==> src/rtl/alu_cmd_sequencer.sv <==
// Issue stage for an external combinational ALU: queues commands in a small FIFO,
// drives the ALU from registered operands and returns each result over valid/ready.
//
// state | meaning
// IDLE  | nothing in flight; waiting for a queued command
// ISSUE | operands on ALU ports, result settling; captured at the next edge
// HOLD  | result presented on rsp_*; waiting for rsp_ready
module alu_cmd_sequencer #(
   parameter int DATA_W = 8,
   parameter int OP_W   = 4,
   parameter int DEPTH  = 4
) (
   input  logic                         clk,
   input  logic                         rst,
   input  logic                         cmd_valid,
   output logic                         cmd_ready,
   input  logic [DATA_W-1:0]            cmd_a,
   input  logic [DATA_W-1:0]            cmd_b,
   input  logic [OP_W-1:0]              cmd_op,
   output logic [DATA_W-1:0]            alu_a,
   output logic [DATA_W-1:0]            alu_b,
   output logic [OP_W-1:0]              alu_cl,
   input  logic [DATA_W-1:0]            alu_out,
   output logic                         rsp_valid,
   input  logic                         rsp_ready,
   output logic [DATA_W-1:0]            rsp_data,
   output logic [OP_W-1:0]              rsp_op,
   output logic                         rsp_err,
   output logic [$clog2(DEPTH+1)-1:0]   count,
   output logic                         busy
);

   localparam int PTR_W = $clog2(DEPTH);
   localparam int CNT_W = $clog2(DEPTH+1);
   localparam logic [OP_W-1:0] OP_DIV = OP_W'(3);

   typedef enum logic [1:0] {S_IDLE, S_ISSUE, S_HOLD} state_t;

   state_t state, state_nxt;

   logic [DATA_W-1:0] mem_a  [DEPTH];
   logic [DATA_W-1:0] mem_b  [DEPTH];
   logic [OP_W-1:0]   mem_op [DEPTH];
   logic [PTR_W-1:0]  wr_ptr, rd_ptr;

   logic push, pop, div_zero;

   assign cmd_ready = !rst && (count != CNT_W'(DEPTH));
   assign push      = cmd_valid && cmd_ready;
   assign busy      = (state != S_IDLE) || (count != '0);
   assign div_zero  = (alu_cl == OP_DIV) && (alu_b == '0);

   always_ff @(posedge clk) begin
      if (rst) state <= S_IDLE;
      else     state <= state_nxt;
   end

   always_comb begin
      state_nxt = state;
      pop       = 1'b0;
      case (state)
         S_IDLE: begin
            if (count != '0) begin
               pop       = 1'b1;
               state_nxt = S_ISSUE;
            end
         end
         S_ISSUE: state_nxt = S_HOLD;
         S_HOLD: begin
            if (rsp_ready) begin
               if (count != '0) begin
                  pop       = 1'b1;
                  state_nxt = S_ISSUE;
               end else begin
                  state_nxt = S_IDLE;
               end
            end
         end
         default: state_nxt = S_IDLE;
      endcase
   end

   // Pointers wrap naturally because DEPTH is a power of two.
   always_ff @(posedge clk) begin
      if (rst) begin
         wr_ptr <= '0;
         rd_ptr <= '0;
         count  <= '0;
      end else begin
         if (push) begin
            mem_a[wr_ptr]  <= cmd_a;
            mem_b[wr_ptr]  <= cmd_b;
            mem_op[wr_ptr] <= cmd_op;
            wr_ptr         <= wr_ptr + PTR_W'(1);
         end
         if (pop) rd_ptr <= rd_ptr + PTR_W'(1);
         case ({push, pop})
            2'b10:   count <= count + CNT_W'(1);
            2'b01:   count <= count - CNT_W'(1);
            default: count <= count;
         endcase
      end
   end

   always_ff @(posedge clk) begin
      if (rst) begin
         alu_a     <= '0;
         alu_b     <= '0;
         alu_cl    <= '0;
         rsp_valid <= 1'b0;
         rsp_data  <= '0;
         rsp_op    <= '0;
         rsp_err   <= 1'b0;
      end else begin
         if (pop) begin
            alu_a  <= mem_a[rd_ptr];
            alu_b  <= mem_b[rd_ptr];
            alu_cl <= mem_op[rd_ptr];
         end
         if (state == S_ISSUE) begin
            rsp_valid <= 1'b1;
            rsp_op    <= alu_cl;
            rsp_err   <= div_zero;
            rsp_data  <= div_zero ? '1 : alu_out;
         end else if ((state == S_HOLD) && rsp_ready) begin
            rsp_valid <= 1'b0;
         end
      end
   end

endmodule

==> config.mk <==
export PLATFORM = asap7
export DESIGN_NAME = alu_cmd_sequencer
export DESIGN_NICKNAME = d
export VERILOG_FILES = /design/src/rtl/alu_cmd_sequencer.sv
export SDC_FILE = /design/constraint.sdc
export NUM_CORES = 1
export LEC_CHECK = 0
export ABC_CLOCK_PERIOD_IN_PS = 610
export BUFFER_PORTS_ARGS = -buffer_cell BUFx4_ASAP7_75t_R
export CORE_MARGIN = 1.5
export CORE_UTILIZATION = 60
export CORNER = WC
export DETAILED_ROUTE_END_ITERATION = 10
export GPL_ROUTABILITY_DRIVEN = 0
export PLACE_DENSITY = 0.88
export SLEW_MARGIN = 20
export SYNTH_ARGS = -nofsm -noshare
export SYNTH_HDL_FRONTEND = slang
export SYNTH_SLANG_ARGS = --single-unit
==> constraint.sdc <==
# times in ps, capacitances in fF
create_clock -name clk -period 610 [get_ports clk]
set_input_delay 0 -clock clk [delete_from_list [all_inputs] [get_ports clk]]
set_output_delay 0 -clock clk [all_outputs]
set_load 1 [all_outputs]
* Word level (Yosys, flattened, before mapping)
Memories as Yosys holds them, arrays and structs flattened. A register that Yosys moved wholly into a read port is not among the register bits.
Index checks and enable logic that the tools add are counted.
** Cells by class
- $add $sub $neg :: 4
- Eq/ne operators :: 8
- Mux-type cells :: 14
- Reduce and logical (&&, ||, !) cells :: 13
** Operators by type and width (count)
- zero test 8 bit :: 1
- two-way mux 1 bit :: 8
- two-way mux 8 bit :: 1
- case mux 2 bit (3 select lines) :: 1
- case mux 3 bit (2 select lines) :: 1
- nonzero test 2 bit :: 3
- adder 2 x 1 -> 2 bit, second input constant :: 2
- == test 2 x 1 -> 1 bit, second input constant :: 2
- == test 2 bit, second input constant :: 2
- == test 4 x 2 -> 1 bit, second input constant :: 1
- logical AND 1 bit :: 4
- two-way mux 2 bit :: 2
- inequality test 2 bit, second input constant :: 2
- adder 3 x 1 -> 3 bit, second input constant :: 1
- inequality test 3 bit, second input constant :: 1
- nonzero test 3 bit :: 1
- subtractor 3 x 1 -> 3 bit, second input constant :: 1
- zero test 2 bit :: 1
- case mux 1 bit (2 select lines) :: 1
- AND reduction 2 bit :: 1
- zero test 1 bit :: 1
- logical OR 1 bit :: 1
** Storage, ports and cells
- Register bits :: 23
- RAM bits :: 80
- Input port bits :: 32
- Word-level logic and storage cells :: 50
- Memories :: 3
** Memories
- mem_a :: depth 4, bits a word 8, rd ports 1, clocked after memory_dff 1, wr ports 1, RTL line 41 : logic [DATA_W-1:0] mem_a [DEPTH];
- mem_b :: depth 4, bits a word 8, rd ports 1, clocked after memory_dff 1, wr ports 1, RTL line 42 : logic [DATA_W-1:0] mem_b [DEPTH];
- mem_op :: depth 4, bits a word 4, rd ports 1, clocked after memory_dff 1, wr ports 1, RTL line 43 : logic [OP_W-1:0] mem_op [DEPTH];

* Longest topological paths before layout
Gate-level depths: netlist (run 1).
- Depth in word-level cells :: 6
- Depth in mapped cells :: 8
- Depth with buffers taken out :: 4

* Least setup slack after synthesis (run 1)
No wires, ideal clock.
- Path type :: reg2reg
- Start :: register count[2]
- End :: register alu_a[1] (read register of mem_a)
- Data arrival time :: 341.0 ps
- Setup slack :: 242.1 ps
- Cell stages (with the launch flop) :: 7
- Path buffers :: 3
- Clock period less this slack :: 367.9 ps
- Cells stage by stage :: DFFHQNx1 > AND3x1 > OR2x2 > BUFx12f > BUFx2 > OA211x2 > BUFx6f
** On the way
- Longest elaborated chain between the ends :: 4
** RTL lines
- start: declaration :: RTL line 29 : output logic [$clog2(DEPTH+1)-1:0] count,
- start signal: assignment :: RTL line 98 : 2'b10: count <= count + CNT_W'(1);
- start signal: assignment :: RTL line 99 : 2'b01: count <= count - CNT_W'(1);
- start signal: assignment :: RTL line 100 : default: count <= count;
- nonzero test 3 bit (*) :: RTL line 63, 71
- two-way mux 1 bit (*) :: RTL line 63, 71
- two-way mux 1 bit :: RTL line 70 : if (rsp_ready) begin
- case mux 1 bit (2 select lines) (*) :: RTL line 61 : case (state)
- end: declaration :: RTL line 20 : output logic [DATA_W-1:0] alu_a,
Mark *: on every way between the ends. The rest lies on a longest branch, timed or not.
A chain may end at the register's enable or synchronous reset.

* Worst setup path after layout (run 1)
- Start :: register count[0]
- End :: memory mem_a[1][6]
** On the way
- Longest elaborated chain between the ends :: 6
** RTL lines
- inequality test 3 bit :: RTL line 48 : assign cmd_ready = !rst && (count != CNT_W'(DEPTH));
- logical AND 1 bit :: RTL line 48
- logical AND 1 bit :: RTL line 49 : assign push = cmd_valid && cmd_ready;
- two-way mux 1 bit :: RTL line 90 : if (push) begin
- two-way mux 1 bit :: RTL line 85 : if (rst) begin
- two-way mux 1 bit (not written as such) :: RTL line 91 : mem_a[wr_ptr] <= cmd_a;
- end: declaration :: RTL line 41
No other way between the ends.

==> results of run 1 <==
cells in the final DEF, fill, tap and decap left out, types with 3 or more instances in the layout:
| master | instances |
|---|---|
| AND3x1 | 13 |
| OR4x1 | 22 |
| BUFx4 | 71 |
| BUFx10 | 19 |
| BUFx2 | 99 |
| DFFHQNx1 | 120 |
| OA21x2 | 24 |
| AOI221x1 | 8 |
| AND2x2 | 5 |
| NAND2x1 | 51 |
| XNOR2x2 | 3 |
| INVx1 | 133 |
| INVx3 | 3 |
| NOR2x1 | 14 |
| BUFx3 | 6 |
| OR3x1 | 19 |
| BUFx24 | 3 |
| AND4x1 | 63 |
| OA211x2 | 47 |
| AO21x1 | 88 |
synth_stat cells, drive strengths merged:
library cell / count
INV: 134
DFFHQN: 123
AO21: 88
BUF: 78
AND4: 63
NAND2: 52
OA211: 47
OA21: 24
OR4: 22
OR3: 19
NOR2: 14
AND3: 13
AOI221: 8
AND2: 5
XNOR2: 3
AOI21: 2
OAI21: 2
AND5: 1
AO211: 1
AOI211: 1
OR2: 1
logic make-up after synthesis:
family / Yosys count / share of synthesized area
simple gates: 190 / 0.209
flops: 123 / 0.418
buf+inv: 212 / 0.156
xor+xnor: 3 / 0.00561
compound gates: 173 / 0.211
final cells by class:
class                      instances  share of cell area
inverter                         134              0.0575
multi-input combinational        366               0.358
sequential                       123               0.352
clock inverter                     5             0.00414
clock buffer                      27              0.0551
tap                               86              0.0246
timing repair buffer             176               0.149
registers in the layout, summed over array words and instances (netlist names), 3 cells and up:
name and cells:
mem_a 32, mem_b 32, mem_op 16, alu_a 8, alu_b 8, rsp_data 8, alu_cl 4, rsp_op 4
count 3
power groups by stage:
stage / Sequential (uW) / Clock, uW / Combinational, uW
floorplan: 318 / 0 / 249
global route: 329 / 238 / 288
detailed placement: 331 / 0 / 263
global placement: 330 / 0 / 258
finish: 326 / 231 / 275
CTS: 325 / 231 / 273
per-stage QoR:
step                cell area (um^2)  utilization
finish                           102        0.737
global route                     102        0.737
CTS                              102        0.734
detailed placement              89.3        0.644
global placement                89.3        0.644
floorplan                       85.8            -
worst paths after layout:
path	startpoint	endpoint	slack, ps	cells past startpoint
max	count[0]	mem_a[1][6]	120	6
min	cmd_a[6]	mem_a[2][6]	1	5
max reg2reg	count[0]	mem_a[1][6]	120	6
min reg2reg	rsp_err	rsp_err	88	1
layer usage:
layer | up-vias | track usage | wire [um]
M5 | 0 | 0.0247 | 44
M6 | 0 | 0 | 0
M4 | 51 | 0.0268 | 206
M3 | 512 | 0.208 | 957
M2 | 3467 | 0.216 | 634
M7 | - | 0 | 0
M1 | 2579 | - | -
what timing repair did:
item                      CTS  global route
hold endpoints to repair   97             3
setup buffers               0             0
hold buffers               87             2
critical path: cells and delay by family, from the launching register on:
kind	cells	cell delay, ps
buffers and inverters	2	141
DFF	1	104
and+or+nand+nor	2	116
AOI/OAI and AO/OA	2	73
==> results by group, run 1 <==
Yosys
  – Syn avg cell area: 0.122 um^2
  – Synth Instances: 701
  – Top cell type's share of synthesized area: 0.418
  – Largest cells by area after synthesis: DFFHQNx1 (42%), AO21x1 (9.0%), AND4x1 (7.5%), INVx1 (6.8%), OA211x2 (6.4%)
  – Yosys warns: 1
  – Largest area contributor in the netlist: DFFHQNx1
  – Mapped Area: 85.8 um^2
  – Count of cell types in the netlist: 27
  – Post-synthesis sequential area ratio: 0.418
  – Seq cells post-synth: 123
  – Mapped Nets: 733

STA
  – Max Clk Rate: 2040 MHz
  – Final number of max-transition violations: 0
  – Smallest hold slack: 1.35 ps
  – Setup slack after layout: 120 ps
  – Minimum clock period: 490 ps
  – Relative slew slack: 0.172
  – Setup TNS Final: 0 ps
  – Worst-Margin Slew: 265 ps
  – Final period util: 0.803
  – Clock skew: 8.86 ps
  – Setup violators final: 0
  – Hold Fails Final Rpt: 0
  – RSZ-0062 raised after global routing: false

Pwr
  – Sequential Power Share: 0.392
  – Comb pwr share: 0.330
  – P_sw: 244 uW
  – Leakage: 1.33 uW
  – Clock power frac: 0.278
  – Total power: 831 uW
  – Worst vdd ir: 3.81 mV
  – Cell-internal power: 586 uW
  – Power per cell area: 8140 nW/um^2
  – Switching share of power: 0.294

Floorplanning
  – Starting Density: 0.619
  – Die area: 224 um^2
  – I/O Pins: 71
  – FP Rows: 43
  – Core Box Area: 139 um^2
  – Die Y: 15.0 um
  – Die X: 15.0 um

Job
  – Number of max-cap violations: 0

Routing
  – Via Count: 6609
  – DRC viols: 0
  – Number of antenna-violating nets in the routed design: 0
  – Vias per inst: 7.21
  – Wirelength per Cell: 2.01 um
  – Drt first pass iters: 4
  – DR iter-0 viols: 304
  – DRT Wirelength: 1840 um

Worst setup path
  – CP cell instances: NAND2x1 -> OA211x2 -> BUFx3 -> AND4x1 -> BUFx2 -> AO21x1
  – CP arrival: 590 ps
  – Crit. End Element: flop
  – Crit path max fanout: 64
  – Required time worst endpoint: 711 ps
  – Critical path class: reg2reg
  – Delay of the slowest critical-path stage: 112 ps
  – Startpoint types: flop
  – Slowest CP cell: BUFx3

Clock network
  – CTS root buf: BUFx4
  – Post-CTS sizing: 0
  – Clk pin slew, worst setup/hold paths: 22 ps
  – Number of buffers created by CTS: 17
  – Clock Path Buffers: 2
  – Later-pin clock latency in the skew report: 123 ps
  – CTS H-tree depth: 4
  – Sink Count: 123
  – CTS tree: done

Placement
  – Dpl ws: 151 ps
  – Port bufs: 70
  – Dpl hpwl: 1110 um
  – Cells after DPL: 793

Finish
  – Register area: 35.9 um^2
  – Layout Cells excl Fill: 917
  – ANT cells: 0
  – Final net count: 850
  – Fraction of layout cells with a size suffix above 1: 0.354
  – Area of the multi-input gates: 36.6 um^2
  – Area delta synth->final: 19.0%
  – Fill cells: 610

GRT
  – Gr ovfl total: 0
  – First-pass GRT wire length: 2920 um
  – Vias in the first global route: 6010
  – Aggregate global-route resource usage: 0.0982
  – Largest net degree at the start of global routing: 65

Hold path
  – Hold Path Class: in2reg

Status
  – Status: finished, final reports clean
Note: power is estimated with default switching activity, not from simulation.
==> inputs of run 2 (changes only) <==
--- a/config.mk
+++ b/config.mk
@@ -5,14 +5,14 @@
 export SDC_FILE = /design/constraint.sdc
 export NUM_CORES = 1
 export LEC_CHECK = 0
-export ABC_CLOCK_PERIOD_IN_PS = 610
+export ABC_CLOCK_PERIOD_IN_PS = 450
 export BUFFER_PORTS_ARGS = -buffer_cell BUFx4_ASAP7_75t_R
 export CORE_MARGIN = 1.5
-export CORE_UTILIZATION = 60
+export CORE_UTILIZATION = 53
 export CORNER = WC
 export DETAILED_ROUTE_END_ITERATION = 10
 export GPL_ROUTABILITY_DRIVEN = 0
-export PLACE_DENSITY = 0.88
+export PLACE_DENSITY = 0.83
 export SLEW_MARGIN = 20
 export SYNTH_ARGS = -nofsm -noshare
 export SYNTH_HDL_FRONTEND = slang
==> constraint.sdc (replaced) <==
# times in ps, capacitances in fF
create_clock -name clk -period 450 [get_ports clk]
set_input_delay 0 -clock clk [delete_from_list [all_inputs] [get_ports clk]]
set_output_delay 0 -clock clk [all_outputs]
set_load 1 [all_outputs]
==> results by group, run 2 (synthesis results as in run 1) <==
Finish
  – Register area: 35.9 um^2
  – Area delta synth->final: 19.4%
  – Fill cells: 753
  – Final net count: 872
  – Largest registers: mem_a (32), mem_b (32), mem_op (16)
  – Commonest non-fill, non-tap cell in the layout: INVx1
  – Area of the multi-input gates: 36.6 um^2
  – ANT cells: 0
  – Fraction of layout cells with a size suffix above 1: 0.370
  – Most frequent cells in the layout: INVx1 (133), BUFx2 (128), DFFHQNx1 (120), AO21x1 (88), BUFx4 (71)

Clock network
  – Later-pin clock latency in the skew report: 123 ps
  – CTS tree: done
  – CTS H-tree depth: 4
  – Setup bufs post-CTS: 0
  – Clock Path Buffers: 2
  – Clk pin slew, worst setup/hold paths: 20 ps
  – Sink Count: 123
  – CTS root buf: BUFx4
  – Post-CTS sizing: 0
  – Number of buffers created by CTS: 17

Routing
  – DRT Wirelength: 1850 um
  – Vias per inst: 7.06
  – DRC viols: 0
  – Wirelength per Cell: 1.95 um
  – Via Count: 6671
  – Number of antenna-violating nets in the routed design: 0
  – Drt first pass iters: 4
  – DR iter-0 viols: 171

Floorplanning
  – Die X: 15.7 um
  – FP Rows: 46
  – Core Box Area: 158 um^2
  – Starting Density: 0.544
  – Die area: 247 um^2
  – I/O Pins: 71
  – Die Y: 15.7 um

STA
  – Minimum clock period: 428 ps
  – Setup violators final: 0
  – Final number of max-transition violations: 0
  – Relative slew slack: 0.278
  – Final period util: 0.951
  – Clock skew: 7.98 ps
  – Max Clk Rate: 2340 MHz
  – RSZ-0062 raised after global routing: false
  – Hold Fails Final Rpt: 0
  – Setup TNS Final: 0 ps
  – Worst-Margin Slew: 231 ps

Hold path
  – Hold Path Class: in2reg
  – HP Start: alu_out[7]

Pwr
  – Leakage: 1.32 uW
  – Total power: 1060 uW
  – Power per cell area: 10400 nW/um^2
  – Worst vdd ir: 4.77 mV

GRT
  – Largest net degree at the start of global routing: 63
  – Gr ovfl total: 0
  – Aggregate global-route resource usage: 0.0911
  – Vias in the first global route: 6082
  – First-pass GRT wire length: 2940 um

Worst setup path
  – CP arrival: 529 ps
  – Crit path max fanout: 62
  – Startpoint types: flop
  – Critical path class: reg2reg
  – Required time worst endpoint: 551 ps
  – Worst reg2reg path startpoint: count[0]
  – Crit. End Element: flop
  – Critical Path Start: count[0]

Placement
  – Port bufs: 70
  – Dpl hpwl: 1110 um

Job
  – Number of max-cap violations: 0

Status
  – Status: finished, final reports clean
-- run 2: cell types whose count changed in the layout (fill, tap and decap cells not counted), sizes merged --
cell,delta
BUF,+25
INV,-3
-- run 2: metrics by stage --
stage          hold slack, ps  cells  setup slack (ps)   util  area [um^2]
3_5_place_dp             52.2    803              52.8  0.570         89.9
3_3_place_gp             50.1    803              66.2  0.570         89.9
6_report                 4.68    945              22.2  0.650          102
5_1_grt                0.0275    945              12.2  0.650          102
4_1_cts                 0.117    933              32.9  0.645          102
2_1_floorplan           -3.47    701              82.1      -         85.8
-- run 2: what timing repair did --
action	4_1_cts	5_1_grt
endpoints found under the setup margin	0	0
hold endpoints to repair	97	19
hold buffers	98	12
-- run 2: worst max-delay path, cell delays in order (launching register included) --
cell	delay (ps)
DFFHQNx1	103
NAND2x1	46
OA211x2	62
BUFx6f	72
AND4x1	60
BUFx2	28
AO21x1	21
-- run 2: metal layers --
metal / GRT usage / routed length [um] / up-vias
M6: 0 / 0 / 0
M2: 0.205 / 664 / 3554
M3: 0.186 / 907 / 448
M4: 0.0291 / 231 / 46
M1: - / - / 2623
M7: 0 / 0 / -
M5: 0.0212 / 41 / 0
-- run 2: power breakdown --
group	total, uW	internal, uW	switching, uW
Combinational	386	205	181
Clock	244	150	94.1
Sequential	432	386	46.2
Total	1060	741	321
-- run 2: area by class of cell --
type | instances | area share
Inverter | 134 | 0.0573
Multi-Input combinational cell | 366 | 0.357
Clock buffer | 30 | 0.0434
Tap cell | 92 | 0.0262
Clock inverter | 2 | 0.00142
Timing Repair Buffer | 198 | 0.164
Sequential cell | 123 | 0.350
-- run 2: final timing paths --
path                               endpoint  slack, ps  cells after the start
worst max-delay path            mem_a[0][0]         22                      6
worst min-delay path            rsp_data[7]          5                      6
worst max register to register  mem_a[0][0]         22                      6
worst min register to register      rsp_err         95                      1
